$ cat src/rtl/pc_seq_pkg.sv
// pc_seq_pkg: shared state encoding and default vectors for the PC sequencer
package pc_seq_pkg;
    typedef enum logic [1:0] {BOOT, FETCH, EXEC, TRAP} state_t;
    localparam logic [31:0] RESET_VECTOR_DEF = 32'h0040_0000;
    localparam logic [31:0] TRAP_VECTOR_DEF  = 32'h0040_0100;
endpackage

$ cat src/rtl/next_pc_calc.sv
// next_pc_calc: next-PC selection and misaligned-target detection
module next_pc_calc (
    input  logic [31:0] pc,
    input  logic [31:0] imm,
    input  logic [31:0] rs1,
    input  logic        branch_flag,
    input  logic        jalr,
    output logic [31:0] next_pc,
    output logic        misalign
);
    logic [31:0] target;
    // taken target (jalr clears bit0), fall-through otherwise; only taken targets can trap
    always_comb begin
        target   = jalr ? ((rs1 + imm) & ~32'd1) : pc + imm;
        next_pc  = branch_flag ? target : pc + 32'd4;
        misalign = branch_flag & target[1];
    end
endmodule

$ cat src/rtl/pc_sequencer.sv
// pc_sequencer: fetch/execute PC sequencer with misaligned-target trap and retire counter
module pc_sequencer
    import pc_seq_pkg::*;
#(
    parameter logic [31:0] RESET_VECTOR = RESET_VECTOR_DEF,
    parameter logic [31:0] TRAP_VECTOR  = TRAP_VECTOR_DEF
) (
    input  logic        clk,
    input  logic        reset,
    input  logic        Branch_Flag_i,
    input  logic        Jalr_i,
    input  logic [31:0] Imm_i,
    input  logic [31:0] Rs1_i,
    input  logic        Stall_i,
    input  logic        Imem_Ready_i,
    output logic [31:0] PC_o,
    output logic [31:0] PC_Plus4_o,
    output logic        Fetch_Req_o,
    output logic        Instr_Valid_o,
    output logic        Misalign_o,
    output logic [31:0] Instret_o
);
    state_t      state;
    logic [31:0] next_pc;
    logic        trap;

    assign PC_Plus4_o = PC_o + 32'd4;

    next_pc_calc u_next_pc (
        .pc          (PC_o),
        .imm         (Imm_i),
        .rs1         (Rs1_i),
        .branch_flag (Branch_Flag_i),
        .jalr        (Jalr_i),
        .next_pc     (next_pc),
        .misalign    (trap)
    );

    // state machine; strobes are registered alongside the state they belong to
    always_ff @(posedge clk or negedge reset) begin
        if (!reset) begin
            state         <= BOOT;
            PC_o          <= RESET_VECTOR;
            Instret_o     <= '0;
            Fetch_Req_o   <= 1'b0;
            Instr_Valid_o <= 1'b0;
            Misalign_o    <= 1'b0;
        end else begin
            case (state)
                BOOT: begin
                    state       <= FETCH;
                    Fetch_Req_o <= 1'b1;
                end
                FETCH: if (Imem_Ready_i) begin
                    state         <= EXEC;
                    Fetch_Req_o   <= 1'b0;
                    Instr_Valid_o <= 1'b1;
                end
                EXEC: if (!Stall_i) begin
                    Instr_Valid_o <= 1'b0;
                    if (trap) begin
                        state      <= TRAP;
                        Misalign_o <= 1'b1;
                    end else begin
                        state       <= FETCH;
                        Fetch_Req_o <= 1'b1;
                        PC_o        <= next_pc;
                        Instret_o   <= Instret_o + 32'd1;
                    end
                end
                TRAP: begin
                    state       <= FETCH;
                    Misalign_o  <= 1'b0;
                    Fetch_Req_o <= 1'b1;
                    PC_o        <= TRAP_VECTOR;
                end
            endcase
        end
    end
endmodule

$ cat config.mk
export PLATFORM = asap7
export DESIGN_NAME = pc_sequencer
export DESIGN_NICKNAME = d
export VERILOG_FILES = /design/src/rtl/pc_seq_pkg.sv /design/src/rtl/next_pc_calc.sv /design/src/rtl/pc_sequencer.sv
export SDC_FILE = /design/constraint.sdc
export NUM_CORES = 1
export LEC_CHECK = 0
export BUFFER_PORTS_ARGS = -buffer_cell BUFx2_ASAP7_75t_R
export CAP_MARGIN = 40
export CORE_MARGIN = 1.5
export CORE_UTILIZATION = 28
export CORNER = TC
export CTS_CLUSTER_DIAMETER = 40
export CTS_CLUSTER_SIZE = 24
export DETAILED_ROUTE_END_ITERATION = 7
export SLEW_MARGIN = 20
export SYNTH_ARGS = -nofsm -noshare
export SYNTH_HDL_FRONTEND = slang
export SYNTH_SLANG_ARGS = --single-unit
$ cat constraint.sdc
# times in ps, capacitances in fF
create_clock -name clk -period 580 [get_ports clk]
set_clock_uncertainty 15 [all_clocks]
set_input_delay 29 -clock clk [delete_from_list [all_inputs] [get_ports clk]]
set_output_delay 29 -clock clk [all_outputs]
set_load 2 [all_outputs]
**Yosys cells after proc, flatten, opt, wreduce, memory -nomap -nowiden**

Cells that the tools add are included.

- Register bits: 69
- Bits in latches: 0
- Memory bits (writable): 0
- ROM bits: 0
- Output and inout bits: 99
- Word-level logic and storage cells: 49
- Memories: 0

- Add/subtract/negate cells: 4
- Multipliers: 0
- Div/mod/pow operators: 0
- Magnitude comparators: 0
- Eq/ne operators: 7
- Shift-type cells: 0
- Multiplexer cells: 19
- Bitwise logic cells: 3
- Reduce and logical (&&, ||, !) cells: 10

Operators with widths:

| operator | count |
|---|---|
| 32-bit two-way mux | 4 |
| 32-bit adder | 2 |
| 32-bit case mux with 2 select lines | 1 |
| 32-bit by 1-bit adder with 32-bit output, second input constant | 1 |
| 32-bit by 3-bit adder with 32-bit output, second input constant | 1 |
| 3-bit AND reduction | 5 |
| 2-bit inequality test, second input constant | 4 |
| 1-bit two-way mux | 7 |
| 2-bit two-way mux | 3 |
| 2-bit case mux with 3 select lines | 1 |
| 2-bit == test, second input constant | 2 |
| 1-bit case mux with 2 select lines | 2 |
| 2-bit nonzero test | 2 |
| 1-bit case mux with 3 select lines | 1 |
| 2-bit by 1-bit == test with 1-bit output, second input constant | 1 |
| 2-bit logical NOT | 1 |
| 1-bit NOT | 2 |
| 2-bit AND reduction | 1 |
| 2-bit OR reduction | 1 |
| 1-bit bitwise AND | 1 |

**Logic depth before layout (Yosys ltp)**

Gate-level depths: netlist of run 1.

- Depth in word-level cells: 6
- Mapped depth: 13
- Depth with buffers taken out: 13

**Hierarchy**

Synthesis of run 1 repeated with hierarchy kept, for this count alone.

- Cell total of the unflattened synthesis: 1242
- Area total of the unflattened synthesis: 153.790 sq um

Modules (own cells, without submodules):

| module | instances | cells an instance | area an instance (sq um) | seq. area each (sq um) |
|---|---|---|---|---|
| next_pc_calc | 1 | 889 | 99.873 | 0.000 |
| pc_sequencer | 1 | 353 | 53.917 | 26.157 |

**Least setup slack after synthesis of run 1**

OpenSTA, ideal clock, no wires.

- Path kind: register -> register
- Start: reg PC_o[0]
- End: reg Instret_o[21]
- Arrival time: 518.6 ps
- Required time: 538.6 ps
- Setup slack: 20.0 ps
- Cell stages (with the launch flop): 14
- Cell sequence: DFFASRHQNx1 -> INVx1 -> AND2x2 -> FAx1 -> INVx1 -> OA211x2 -> OR2x2 -> OR5x1 -> OR4x1 -> OR2x2 -> OR3x2 -> OR4x1 -> OR3x1 -> XNOR2x1

- Longest elaborated chain between the ends: 5

RTL lines:

| element | RTL line | RTL |
|---|---|---|
| start, declared | pc_sequencer.sv:16 | `output logic [31:0] PC_o,` |
| start signal, assigned | pc_sequencer.sv:67 | `PC_o <= next_pc;` |
| 32-bit adder | next_pc_calc.sv:14 | `target = jalr ? ((rs1 + imm) & ~32'd1) : pc + imm;` |
| 32-bit two-way mux | next_pc_calc.sv:14 |  |
| 1-bit bitwise AND | next_pc_calc.sv:16 | `misalign = branch_flag & target[1];` |
| 1-bit NOT (no source line) | n/a |  |
| 3-bit AND reduction (no source line) | n/a |  |
| end signal, assigned | pc_sequencer.sv:68 | `Instret_o <= Instret_o + 32'd1;` |
| end, declared | pc_sequencer.sv:21 | `output logic [31:0] Instret_o` |

No other way between the ends.
A chain may end at the register's enable or synchronous reset.

**Worst setup path after layout of run 1**

- Start: reg PC_o[1]
- End: reg Instret_o[21]

Same word-level chain as after synthesis.

==> impl_metrics.toml, run 1 <==
[run_status]
status = "finished clean"

[route]
dr.pass1.iters = 4
detail-route-antenna-nets = 0
drt-total-wl_um = 3687
via_count = 10370
routed_via_density = 7.409
wl_per_cell_um = 2.635
drc_errors = 0
initialDrtViolationCount = 261

[placement]
dpl.cell_count = 1371
placed_area_um2 = 144.4
globalplace.congestion = 0.5875
portBuffers = 168
dp_hpwl_um = 3042

[synth]
async_reset_ff_share_pct = 100.0
synth.avg_cell_area_um2 = 0.1254
ys_seq_area_share_pct = 20.63
synth_area_um2 = 126.8
synth_cells = 1011
yosys_warnings = 1
ys_ff_latch = 69
ys.flop_type = "DFFASRHQNx1"
ys_types = 38

[worst_setup_path]
max_stage_delay_ps = 59
path_max_fanout = 7
critPathTopFamily = "simple AND/OR/NAND/NOR gates"
cp_data_required_time_ps = 613
cp-start-kind = "flip-flop"
worstSetupStartpoint = "PC_o[1]"
crit_buf_inv = 2
worst_path_max_delay_cell = "DFFASRHQNx1"
worstPathCellList = "INVx1, FAx1, INVx1, OA211x2, OR2x2, OR5x1, OR4x1, OR2x2, OR3x2, OR4x1, OR3x1, XNOR2x1"
path_class = "flip-flop to flip-flop"
worst_setup_path_end_kind = "flip-flop"
arrival_ps = 589
r2r_start = "PC_o[1]"

[final_layout]
antenna_cells = 0
final_area_um2 = 147.0
utilization_pct = 32.88
final_common_cell = "BUFx2"
finalNonFillerCells = 1399
fill_cells = 2219
nets = 1310
drive_gt1_share_pct = 54.38
synthToLayoutAreaGrowth_pct = 15.89
mostFrequentLayoutCells = "181 x BUFx2, 135 x AND2x2, 112 x XNOR2x2, 92 x AO21x1, 89 x INVx1"

[global_routing]
grt_pass1_wl_um = 5469
track_usage_pct = 7.371
grt_pass1_vias = 9390
grt_start_max_net_pins = 38
grt-ovfl-total = 0

[sta]
fin_crit_ps = 556.0
worstMarginPinSlew_ps = 196.3
setup_viol = 0
slew_headroom_pct = 38.66
finalHoldViolCount = 0
finalCritPeriodShare_pct = 95.85
grt_setup_unrepaired = "no"
fmax_ghz = 1.799
slew_violations = 0
fin_tns_setup_ps = 0

[clock_network]
postCtsSetupRepairBufs = 0
cts_hold_buf = 12
clk_latency_ps = 67
cts_tree = "done"
clock_path_buffers = 2
clock-root-buffer = "BUFx4"
cts_resized = 0
cts_max_level = 3
cts_buffers = 9
clock_sinks = 69
path_clk_slew_ps = 29

[die]
design.core.area_um2 = 446.9
dieArea_um2 = 589.5
die_w_um = 24.28
start_util_pct = 28.37
num_rows = 78
die_y_um = 24.28
io_pins = 169

[worst_hold_path]
min_path_type = "input port to asynchronous set/reset pin"

[run]
maxCapViolations = 0

[pwr]
powerDensity_mw_per_mm2 = 8841
power.leakage_nw = 106.8
ir_worst_vdd_mv = 2.297
## cell families after synthesis
group           after synthesis  synth area share, %
compound gates              273                24.63
xor+xnor                    167                21.15
fa+ha+maj                    50                5.289
buf+inv                     131                5.542
flops                        69                20.63
other cells                   1              0.03449
simple gates                320                22.73
## metrics by stage
stage          setup WS [ps]  hold slack, ps  power (mW)
2_1_floorplan          20.03          -12.67       1.004
3_5_place_dp           21.91           33.63       1.199
4_1_cts                21.40           4.813       1.304
6_report               24.05           7.182       1.299
5_1_grt                2.859           4.869       1.352
3_3_place_gp           28.28           33.87       1.196
## area by class of cell
cell class                 count  area, µm²  area share (%)
inverter                      89      3.893           2.649
clock buffer                  11      1.166          0.7937
multi-input combinational    810      93.57           63.68
tap                          156      4.549           3.096
sequential                    69      26.16           17.80
clock inverter                 5     0.5395          0.3671
tie                           69      3.018           2.054
timing repair buffer         190      14.06           9.564
## final timing paths
path | end | slack [ps] | cells past startpoint
worst max-delay path | Instret_o[21] | 24 | 12
worst min-delay path | Instret_o[26] | 7 | 3
worst max register to register | Instret_o[21] | 24 | 12
worst min register to register | Misalign_o | 44 | 1
max in group asynchronous | PC_o[22] | 413 | 4
min in group clk | Misalign_o | 9 | 5
## power breakdown
part           total [mW]  internal [mW]  switching (mW)
Combinational       0.941          0.504           0.437
Clock               0.103         0.0410          0.0617
Sequential          0.256          0.188          0.0678
Total                1.30          0.733           0.567
## flip-flops by register name, summed over array words and instances (netlist names)
register       flops
Instret_o         32
Instr_Valid_o      1
state              2
Misalign_o         1
PC_o              32
Fetch_Req_o        1
## synth_stat cells (all sizes together) (22+ instances only)
library cell | number | area [µm²]
BUF | 42 | 3.135
INV | 89 | 3.893
OA21 | 45 | 4.593
AO221 | 27 | 3.937
AND2 | 135 | 11.81
NAND2 | 28 | 2.449
OR3 | 35 | 3.076
XOR2 | 53 | 8.500
AO21 | 92 | 8.048
OR2 | 38 | 3.324
MAJ | 48 | 6.299
OAI21 | 22 | 2.566
DFFASRHQN | 69 | 26.16
AND3 | 34 | 2.974
XNOR2 | 114 | 18.31
## per-layer routing
| layer | up-vias | track usage [%] | wire (µm) | share of wire, % |
|---|---|---|---|---|
| M7 | - | 0 | 0 | 0 |
| M6 | 0 | 0 | 0 | 0 |
| M5 | 0 | 1.262 | 93 | 2.5 |
| M4 | 105 | 2.814 | 371 | 10 |
| M3 | 600 | 14.91 | 1757 | 48 |
| M2 | 5783 | 16.84 | 1465 | 40 |
| M1 | 3877 | - | - | - |
## worst min-delay path, delay by kind of cell
family | cells | cell delay (ps)
buffers and inverters | 3 | 99
Note: power is estimated with default switching activity, not from simulation.
==> run 2: changes to the inputs <==
==> constraint.sdc (replaced) <==
# times in ps, capacitances in fF
create_clock -name clk -period 580 [get_ports clk]
set_clock_uncertainty 15 [all_clocks]
set_input_delay 87 -clock clk [delete_from_list [all_inputs] [get_ports clk]]
set_output_delay 87 -clock clk [all_outputs]
set_load 2 [all_outputs]
==> run 2 against run 1 <==
Critical path depth decreased by 4. Worst setup slack worse by 11 ps. Via count is essentially flat. Critical endpoint is now PC_Plus4_o[30]. Combinational power is 2.1% higher. Sequential power shrank 4%. Clock power fell by 4%. Largest power group unchanged. Sequential share of layout area fell by 0.051 points. Total power increased by 0.51%. Count of clock-buffer cells in the layout shrank 1. Die area stayed put. Wire length is 0.46% lower. Register-to-register slack improved by 13 ps. Largest cell class unchanged.
==> impl_metrics.toml, run 2 (same netlist as run 1, synthesis figures left out) <==
[pwr]
p_sw_share_pct = 43.35
p_int_mw = 0.7396
p_sw_mw = 0.5661
pwr-share-seq_pct = 18.8
powerDensity_mw_per_mm2 = 8861
ir_worst_vdd_mv = 2.167
p_comb_share_pct = 73.6
power_frac_clock_pct = 7.6
power.leakage_nw = 108.3

[worst_setup_path]
worstReg2RegEnd = "Instret_o[20]"
crit_buf_inv = 1
arrival_ps = 465
worst_path_max_delay_cell = "DFFASRHQNx1"
reg2reg_slack_ps = 37
r2r_start = "PC_o[0]"
max_stage_delay_ps = 66
cp_data_required_time_ps = 478
cpMostUsedCell = "OR5x1"
worst_setup_path_end_kind = "primary output"
worstPathCellList = "OR5x1, OR5x1, OR2x2, OR4x1, NOR2x1, AND2x2, XNOR2x2, BUFx2"
path_max_fanout = 6
critPathTopFamily = "simple AND/OR/NAND/NOR gates"
worst_r2r_path_depth = 14
cp-start-kind = "flip-flop"
path_class = "flip-flop to primary output"

[clock_network]
cts_resized = 0
clk_latency_ps = 67
clock_path_buffers = 2
path_clk_slew_ps = 27
cts_buffers = 9
cts_hold_buf = 0
clock_sinks = 69
clock-root-buffer = "BUFx4"
cts_tree = "done"
cts_max_level = 3

[placement]
placed_area_um2 = 144.8
globalplace.congestion = 0.5892
post-place-ws_ps = 14.47
portBuffers = 168
dp_hpwl_um = 3062
dpl.cell_count = 1376

[sta]
finalHoldViolCount = 0
slew_headroom_pct = 29.14
setup_viol = 0
slew_violations = 0
fmax_ghz = 1.765
fin_crit_ps = 566.6
finalCritPeriodShare_pct = 97.69
worstMarginPinSlew_ps = 226.8
holdWs_ps = 17.91
setup_slack_ps = 13.39

[route]
initialDrtViolationCount = 280
drc_errors = 0
wl_per_cell_um = 2.616
m4_length_um = 395
wl_m3_um = 1730
via_count = 10360
drt-total-wl_um = 3670
dr.pass1.iters = 6
routed_via_density = 7.381
wl_m2_um = 1436
detail-route-antenna-nets = 0

[final_layout]
fill_cells = 2236
drive_gt1_share_pct = 54.53
finalNonFillerCells = 1403
regArea_um2 = 26.16
antenna_cells = 0
synthToLayoutAreaGrowth_pct = 16.22
final_common_cell = "BUFx2"
mostFrequentLayoutCells = "168 x BUFx2, 135 x AND2x2, 112 x XNOR2x2, 92 x AO21x1, 89 x INVx1"
nets = 1314
final_area_um2 = 147.4
multi_input_area_um2 = 93.57
reg_top3 = "Instret_o (32), PC_o (32), state (2)"

[worst_hold_path]
holdPathEnd = "state[0]"
holdCritStartpoint = "Imem_Ready_i"
min_delay_path_depth = 2
min_path_type = "input port to flip-flop"

[global_routing]
track_usage_pct = 7.289
grt_pass1_vias = 9348
grt-ovfl-total = 0
grt_start_max_net_pins = 44
grt_pass1_wl_um = 5396
use_m3_pct = 14.68
top_usage_layer = "M2"
grt_util_m2_pct = 16.32
gr-usage-m4_pct = 2.971

[die]
io_pins = 169
dieArea_um2 = 589.5
num_rows = 78
die_w_um = 24.28
start_util_pct = 28.37
design.core.area_um2 = 446.9
die_y_um = 24.28

[run]
maxCapViolations = 0

[run_status]
status = "finished clean"
run 2: changes by cell type in the layout (fill, tap and decap cells not counted), sizes merged:
cell  previous run  this run
INV             94        95
BUF            201       204
run 2: how the worst max path moves through the flow:
stage          startpoint             end  slack (ps)  cells past startpoint
2_1_floorplan    Imm_i[0]   Instret_o[21]          19                     12
3_3_place_gp     Imm_i[0]   Instret_o[21]          18                     13
3_5_place_dp     Imm_i[0]   Instret_o[21]          14                     13
4_1_cts           PC_o[5]  PC_Plus4_o[30]           9                      8
5_1_grt           PC_o[5]  PC_Plus4_o[31]      -0.009                      8
6_report          PC_o[5]  PC_Plus4_o[30]          13                      8
run 2: layout make-up:
class,count,share of cell area [%]
tap,156,3.087
clock inverter,6,0.3858
multi-input combinational,810,63.49
timing repair buffer,194,9.854
sequential,69,17.75
inverter,89,2.641
clock buffer,10,0.7420
tie,69,2.048
run 2: repair_timing:
item | 4_1_cts | 5_1_grt
endpoints found under the setup margin | 4 | 4
pin swaps | 2 | 2
gates cloned | 0 | 0
hold endpoints to repair | 0 | 0
setup buffers | 6 | 5
run 2: stage by stage:
step	setup TNS (ps)	power [mW]	util [%]
CTS	0	1.308	32.88
global route	-0.008660	1.360	32.97
finish	0	1.306	32.97
global placement	0	1.197	32.39
floorplan	0	1.004	-
detailed placement	0	1.200	32.39
run 2: power by group through the flow:
stage / sequential (mW) / combinational, mW / clock, mW
global placement: 0.255 / 0.942 / 0
global route: 0.250 / 1.00 / 0.106
CTS: 0.247 / 0.960 / 0.101
floorplan: 0.232 / 0.772 / 0
finish: 0.245 / 0.961 / 0.0992
detailed placement: 0.256 / 0.944 / 0
run 2: routing by layer:
layer | up-vias | share of wire (%)
M1 | 3884 | -
M2 | 5765 | 39
M3 | 607 | 47
M4 | 99 | 11
M5 | 0 | 2.9
M6 | 0 | 0
M7 | - | 0
